===== src/rtl/pwm_multi_pkg.sv =====
// Shared constants and types for the multi-channel PWM block.
package pwm_multi_pkg;

  localparam int CNT_W   = 8;
  localparam int PRESC_W = 4;

  localparam logic [4:0] OFF_CTRL   = 5'd0;
  localparam logic [4:0] OFF_PERIOD = 5'd1;
  localparam logic [4:0] OFF_DUTY0  = 5'd2;

  // CTRL bits 5:4 are reserved and always read back as zero
  localparam logic [7:0] CTRL_MASK = 8'hCF;

  typedef enum logic {
    MODE_EDGE   = 1'b0,
    MODE_CENTRE = 1'b1
  } mode_e;

  function automatic logic [4:0] off_pol(input int channels);
    return 5'(2 + channels);
  endfunction

endpackage


===== src/rtl/pwm_multi_chan.sv =====
// One PWM channel: duty shadow, compare against the shared counter, polarity, output flop.
module pwm_multi_chan
  import pwm_multi_pkg::*;
(
  input  logic             clk,
  input  logic             rst_n,
  input  logic [CNT_W-1:0] duty,
  input  logic             load,
  input  logic             en,
  input  logic [CNT_W-1:0] cnt,
  input  logic             pol,
  output logic             pwm_out
);

  logic [CNT_W-1:0] act_duty;

  always_ff @(posedge clk) begin
    if (!rst_n) begin
      act_duty <= '0;
      pwm_out  <= 1'b0;
    end else begin
      if (load) act_duty <= duty;
      pwm_out <= (en && (cnt < act_duty)) ^ pol;
    end
  end

endmodule


===== src/rtl/pwm_multi.sv =====
// Multi-channel PWM on the 8-bit CSR bus: shared prescaled counter (edge or centre
// aligned) with period/duty shadows that reload only at period boundaries.
module pwm_multi
  import pwm_multi_pkg::*;
#(
  parameter logic [4:0] BASE_ADDR = 5'h0,
  parameter int         CHANNELS  = 2
) (
  input  logic                clk,
  input  logic                rst_n,
  input  logic [4:0]          csr_a,
  input  logic [7:0]          csr_di,
  input  logic                csr_we,
  output logic [7:0]          csr_do,
  input  logic                pwm_ce,
  output logic                pwm_en,
  output logic [CHANNELS-1:0] pwm_out
);

  localparam logic [4:0] OFF_POL = off_pol(CHANNELS);

  logic [7:0]                 ctrl;
  logic [CNT_W-1:0]           period;
  logic [CHANNELS-1:0][7:0]   duty;
  logic [CHANNELS-1:0]        pol;

  logic [4:0]                 off;
  logic                       en;
  mode_e                      mode;
  logic [PRESC_W-1:0]         presc, presc_cnt;
  logic [CNT_W-1:0]           cnt, act_period;
  logic                       dir_down;
  logic                       wr_ctrl, restart, tick, bound, load;

  assign off     = csr_a - BASE_ADDR;
  assign en      = ctrl[7];
  assign mode    = mode_e'(ctrl[6]);
  assign presc   = ctrl[PRESC_W-1:0];
  assign pwm_en  = en;

  assign wr_ctrl = csr_we && (off == OFF_CTRL);
  assign restart = wr_ctrl && ((csr_di[6] != ctrl[6]) || (csr_di[7] && !en));
  assign tick    = pwm_ce && (presc_cnt == presc);

  // Period boundary: wrap in edge mode, down->up turnaround at 0 in centre mode
  always_comb begin
    bound = 1'b0;
    if (mode == MODE_EDGE) bound = (cnt >= act_period);
    else                   bound = (act_period == '0) || (dir_down && cnt == '0);
  end

  assign load = !en || restart || (tick && bound);

  always_ff @(posedge clk) begin
    if (!rst_n) begin
      ctrl   <= '0;
      period <= '0;
      duty   <= '0;
      pol    <= '0;
    end else if (csr_we) begin
      if (off == OFF_CTRL)   ctrl   <= csr_di & CTRL_MASK;
      if (off == OFF_PERIOD) period <= csr_di;
      if (off == OFF_POL)    pol    <= csr_di[CHANNELS-1:0];
      for (int i = 0; i < CHANNELS; i++)
        if (off == OFF_DUTY0 + 5'(i)) duty[i] <= csr_di;
    end
  end

  always_comb begin
    csr_do = '0;
    if (off == OFF_CTRL)        csr_do = ctrl;
    else if (off == OFF_PERIOD) csr_do = period;
    else if (off == OFF_POL)    csr_do[CHANNELS-1:0] = pol;
    for (int i = 0; i < CHANNELS; i++)
      if (off == OFF_DUTY0 + 5'(i)) csr_do = duty[i];
  end

  always_ff @(posedge clk) begin
    if (!rst_n) begin
      cnt        <= '0;
      presc_cnt  <= '0;
      dir_down   <= 1'b0;
      act_period <= '0;
    end else if (!en || restart) begin
      cnt        <= '0;
      presc_cnt  <= '0;
      dir_down   <= 1'b0;
      act_period <= period;
    end else begin
      if (pwm_ce) presc_cnt <= tick ? '0 : presc_cnt + 1'b1;
      if (tick) begin
        if (bound) begin
          // Centre mode leaves 0 upwards with the freshly loaded period
          act_period <= period;
          dir_down   <= 1'b0;
          cnt        <= (mode == MODE_CENTRE && period != '0) ? CNT_W'(1) : '0;
        end else if (mode == MODE_EDGE) begin
          cnt <= cnt + 1'b1;
        end else if (!dir_down) begin
          if (cnt >= act_period) begin
            dir_down <= 1'b1;
            cnt      <= cnt - 1'b1;
          end else begin
            cnt <= cnt + 1'b1;
          end
        end else begin
          cnt <= cnt - 1'b1;
        end
      end
    end
  end

  for (genvar g = 0; g < CHANNELS; g++) begin : g_chan
    pwm_multi_chan u_chan (
      .clk     (clk),
      .rst_n   (rst_n),
      .duty    (duty[g]),
      .load    (load),
      .en      (en),
      .cnt     (cnt),
      .pol     (pol[g]),
      .pwm_out (pwm_out[g])
    );
  end

endmodule


===== config.mk =====
export PLATFORM = asap7
export DESIGN_NAME = pwm_multi
export DESIGN_NICKNAME = d
export VERILOG_FILES = /design/src/rtl/pwm_multi_pkg.sv /design/src/rtl/pwm_multi_chan.sv /design/src/rtl/pwm_multi.sv
export SDC_FILE = /design/constraint.sdc
export NUM_CORES = 1
export LEC_CHECK = 0
export BUFFER_PORTS_ARGS = -buffer_cell BUFx2_ASAP7_75t_R
export CELL_PAD_IN_SITES_DETAIL_PLACEMENT = 0
export CELL_PAD_IN_SITES_GLOBAL_PLACEMENT = 1
export CORE_MARGIN = 2.5
export CORE_UTILIZATION = 53
export CORNER = WC
export CTS_CLUSTER_DIAMETER = 30
export DETAILED_ROUTE_END_ITERATION = 7
export GPL_ROUTABILITY_DRIVEN = 0
export PLACE_DENSITY = 0.9
export SLEW_MARGIN = 20
export SYNTH_ARGS = -nofsm -noshare
export SYNTH_HDL_FRONTEND = slang
export SYNTH_SLANG_ARGS = --single-unit

===== constraint.sdc =====
# times in ps, capacitances in fF
create_clock -name clk -period 870 [get_ports clk]
set_input_delay 87 -clock clk [delete_from_list [all_inputs] [get_ports clk]]
set_output_delay 87 -clock clk [all_outputs]
set_load 5 [all_outputs]

## Word level (Yosys, flattened, before mapping)

Cells that the tools add are included.
Widths: inputs -> output; s select.

- Word-level logic and storage cells: 77
- Output and inout port bits: 11
- Input port bits: 17
- Register bits: 71

- Equality and inequality tests: 6
- Bitwise logic cells: 3
- Reduce and logical (&&, ||, !) cells: 29
- Multiplexer cells: 20
- Add/sub/neg operators: 3
- $lt $le $gt $ge: 3

Operator list:

| kind | count |
|---|---|
| $mux 8 | 10 |
| $logic_not 8->1 | 2 |
| $lt 8x8->1 | 2 |
| $reduce_and 2->1 | 7 |
| $eq 5x2->1 const B | 2 |
| $logic_and 1x1->1 | 9 |
| $add 8x1->8 const B | 1 |
| $ge 8x8->1 | 1 |
| $reduce_bool 8->1 | 1 |
| $sub 8x1->8 const B | 1 |
| $mux 1 | 6 |
| $mux 6 | 1 |
| $reduce_bool 2->1 | 3 |
| $eq 5x1->1 const B | 1 |
| $eq 5x3->1 const B | 1 |
| $logic_not 5->1 | 1 |
| $add 4x1->4 const B | 1 |
| $eq 4x4->1 | 1 |
| $logic_or 1x1->1 | 4 |
| $mux 2 | 2 |
| $mux 4 | 1 |
| $reduce_or 2->1 | 1 |
| $xor 1x1->1 | 2 |
| $logic_not 1->1 | 1 |
| other kinds (2) | 2 |

## Longest topological paths before layout

- Word-level depth: 7
- Mapped depth: 11
- Depth with buffers taken out: 8

## By module

From an unflattened synthesis, not the netlist that was laid out.

- Cells, all modules: 509
- Area total of the unflattened synthesis: 63.263 µm²

Modules (own cells, without submodules):

| module | times used | sequential area each (µm²) | area each (µm²) | cells an instance |
|---|---|---|---|---|
| pwm_multi | 1 | 15.455 | 46.816 | 387 |
| pwm_multi_chan | 2 | 2.624 | 8.223 | 61 |

## Worst setup path after synthesis

Ideal clock, no wire load.

- Path kind: register to register
- Start point: reg cnt[0]
- End point: reg g_chan[0].u_chan.act_duty[4]
- Library setup time: 26.8 ps
- Slack: 364.9 ps
- Stages on the path, launching flop included: 10
- Arrival: 478.2 ps
- Cell sequence: DFFHQNx1 > OA211x2 > OA21x2 > MAJx2 > OA21x2 > OAI21x1 > BUFx12f > BUFx12f > OA211x2 > BUFx6f

- Longest elaborated chain between the ends: 6
- Elaborated cells on any way between the ends: 7

Ends and longest elaborated chain:

| what | line | RTL |
|---|---|---|
| start: declaration | pwm_multi.sv:31 | `logic [CNT_W-1:0] cnt, act_period;` |
| start signal: assignment | pwm_multi.sv:96 | `cnt <= (mode == MODE_CENTRE && period != '0) ? CNT_W'(1) : '0;` |
| start signal: assignment | pwm_multi.sv:98 | `cnt <= cnt + 1'b1;` |
| start signal: assignment | pwm_multi.sv:102 | `cnt <= cnt - 1'b1;` |
| parallel branches: the longest is 3 deep, another holds $ge 8x8->1 | n/a |  |
| $mux 1 (*) | pwm_multi.sv:48 | `if (mode == MODE_EDGE) bound = (cnt >= act_period);` |
| $logic_and 1x1->1 (*) | pwm_multi.sv:52 | `assign load = !en \|\| restart \|\| (tick && bound);` |
| $logic_or 1x1->1 (*) | pwm_multi.sv:52 |  |
| end signal: assignment | pwm_multi_chan.sv:22 | `if (load) act_duty <= duty;` |
| end: declaration | pwm_multi_chan.sv:15 | `logic [CNT_W-1:0] act_duty;` |

Mark *: on every way between the ends.
A chain may end at the register's enable or synchronous reset.

## Worst setup path after layout

- Start point: reg cnt[4]
- End point: reg g_chan[0].u_chan.act_duty[6]

Same word-level chain as after synthesis.

==> impl_results.md <==
* Cells after DPL at 513
* Clock power frac at 35.3%
* Area share of the largest cell type after synthesis at between 30% and 40%
* CTS Sinks at just over 70
* Starting density of the core at about 55%
* Layout cell share with drive strength beyond 1 at roughly 39%
* Net Sw Frac at 25.0%
* Vias at 4,005
* Antenna fix cells at 0
* Max Freq at 1.57 GHz
* Number of nets in the layout at around 470
* GRT Total Usage at roughly 5.5%
* TritonCTS buffer count at 9
* Clock root buffer: BUFx4
* Commonest non-fill, non-tap cell in the layout: NAND2x1
* Slew Limit Fails at 0
* HPWL after DPL at around 860 um
* NetSw at 34.5 uW
* Total negative slack at 0 ps
* Post-synthesis register bit count at 71
* Die area at 253 um2
* PortBufs at 27
* Power Density at roughly 2300 mW/mm2
* RSZ-0062 raised after global routing: false
* Leakage at 857 nW
* Startpoint Class: flip-flop
* VDD IR max at 0.704 mV
* Syn_area_per_cell at 0.128 um2
* DRT Pass-1 Iters at 4
* CTS tree: built
* Vias in the first global route at between 3,000 and 4,000
* Worst Path Required at between 900 and 1000 ps
* Drt wl/cell at 2.15 um
* Cell Count, Final, Fillers Out at 531
* Mapped Cells at 491
* Clock Skew at around 7.0 ps
* H-Tree Depth at 3
* Gate power share at under 10%
* Arrival time at the worst endpoint at between 700 and 800 ps
* Die height at around 16 um
* Setup Fix Bufs, Post-CTS at 0
* Cts hold-fix bufs at 0
* Routed wire length at 1140 um
* Io pins at 28
* Status: completed
* DR DRC count at 0
* CP endpoint kind: flip-flop
* DR iter-0 viols at 142
* CTS clk-pin slew, worst paths at 37 ps
* Int Pwr at 102 uW
* Die Width at around 16 um
* M4 WL at 130 um
* Largest net degree at the start of global routing at 61
* M2 Routed Length at 436 um
* Worst skew pair latency at 93 ps
* Ys Warns at 1
* # rows at 39
* Wire length on M3 at roughly 550 um
* GR Overflow Total at 0
* Cell taking the most area after synthesis: DFFHQNx1
* Final hold viol count at 0
* Core area at 114 um2
* Post-synthesis sequential area ratio at between 30% and 40%
* Ys async rst share at 0%
* Clk buf depth at 2
* Mapped Area at 62.9 um2
* Vias per inst at 7.54
* Final period util at 73.1%
* Highest routed layer: M5
* Post-synth top flop: DFFHQNx1
* Area Overhead vs Synth at -4.22%
* Slew HR at between 30% and 40%
* Max-cap violations at 0
* Top area cells in the synthesized netlist: DFFHQNx1 33%, OA211x2 12%, NAND2x1 10%
* Synthesized Nets at 508
* Final Setup Violations at 0
* Slew @ Worst Pin at 216 ps
* CP Class: reg2reg
* Most frequent cells in the layout: 72 x NAND2x1, 71 x DFFHQNx1, 66 x OA211x2
* Crit path time final at 636 ps
* Post-DRT Antenna Nets at 0
* Seq pwr share at 56.6%
* First-pass GRT wire length at 1780 um
* Crit-path max FO at 18
* Worst Hold Class: in2reg
* CTS-repair resized insts at 0
* Cell variety after synth at 39
-- worst max-delay path, stage by stage, from the launching register on --
cell      delay, ps
DFFHQNx1        149
XOR2x1           65
OR5x1            86
OA21x2           56
OAI21x1         100
BUFx3            90
NAND2x1          21
OA211x2          56
-- cell type report --
class,instances,area (um2)
Clock buffer,12,1.22
Inverter,48,2.20
Multi-Input combinational cell,285,30.9
Fill cell,552,54.0
Clock inverter,4,0.350
Tap cell,78,2.27
Timing Repair Buffer,33,2.58
Sequential cell,71,20.7
-- worst paths after layout --
kind / start / to / slack (ps) / cells after the start
worst max-delay path: cnt[4] / g_chan[0].u_chan.act_duty[6] / 234 / 7
worst min-delay path: csr_di[5] / duty[13] / 44 / 2
worst max register to register: cnt[4] / g_chan[0].u_chan.act_duty[6] / 234 / 7
worst min register to register: presc_cnt[2] / presc_cnt[2] / 112 / 2
-- metrics by stage --
stage          hold slack (ps)  power, mW  setup slack (ps)  utilization [%]  cell area, um2
2_1_floorplan              107     0.0913               365                -            62.9
3_3_place_gp               112     0.0918               250             51.1            58.4
3_5_place_dp               112     0.0919               240             51.1            58.4
4_1_cts                   43.5      0.138               232             52.5            60.0
5_1_grt                   39.0      0.141               211             52.7            60.3
6_report                  44.3      0.138               234             52.7            60.3
-- cells by family (layout without fill, tap and decap cells) --
logic type	count (synthesis)	in the layout	synth area share, %
and+or+nand+nor	141	141	20.7
buffers and inverters	135	97	17.9
AOI/OAI and AO/OA	128	128	24.5
DFF	71	71	32.9
xor gates and xnor gates	12	12	3.15
adders and majority gates	4	4	0.834
-- per-layer routing --
metal	up-vias	track usage, %
M7	-	0
M2	2178	11.7
M1	1568	-
M4	23	2.53
M5	0	1.65
M6	0	0
M3	236	10.8
-- power groups by stage --
stage	Clock (mW)	Combinational (mW)	Sequential (mW)
2_1_floorplan	0	0.0104	0.0809
3_3_place_gp	0	0.0106	0.0811
3_5_place_dp	0	0.0108	0.0812
4_1_cts	0.0487	0.0108	0.0780
5_1_grt	0.0514	0.0117	0.0780
6_report	0.0486	0.0112	0.0780
-- registers in the layout (all words and copies together) (netlist names) --
register / cells
duty: 16
presc_cnt: 4
dir_down: 1
g_chan.u_chan.pwm_out: 2
cnt: 8
ctrl: 6
period: 8
pol: 2
act_period: 8
g_chan.u_chan.act_duty: 16
-- Yosys cell counts (2+ instances only) --
library cell  count
DFFHQNx1         71
OA222x2           8
BUFx12f           4
BUFx6f           25
XOR2x2            5
AOI22x1           3
AND4x1            9
OR3x1            10
AO22x1            4
OR5x1             3
OA21x2           17
XNOR2x2           3
MAJx2             4
OR2x2             7
OAI21x1          10
NOR3x1            4
AND3x1           12
BUFx3             4
AO221x1           6
XNOR2x1           3
NOR2x1            5
INVx1            44
BUFx2            53
INVx2             3
OA22x2            3
AND2x2           10
AO21x1            6
NAND2x1          72
AOI21x1           2
AND5x1            2
OA211x2          66
OR4x1             6
Power figures use the tool's default switching activity.
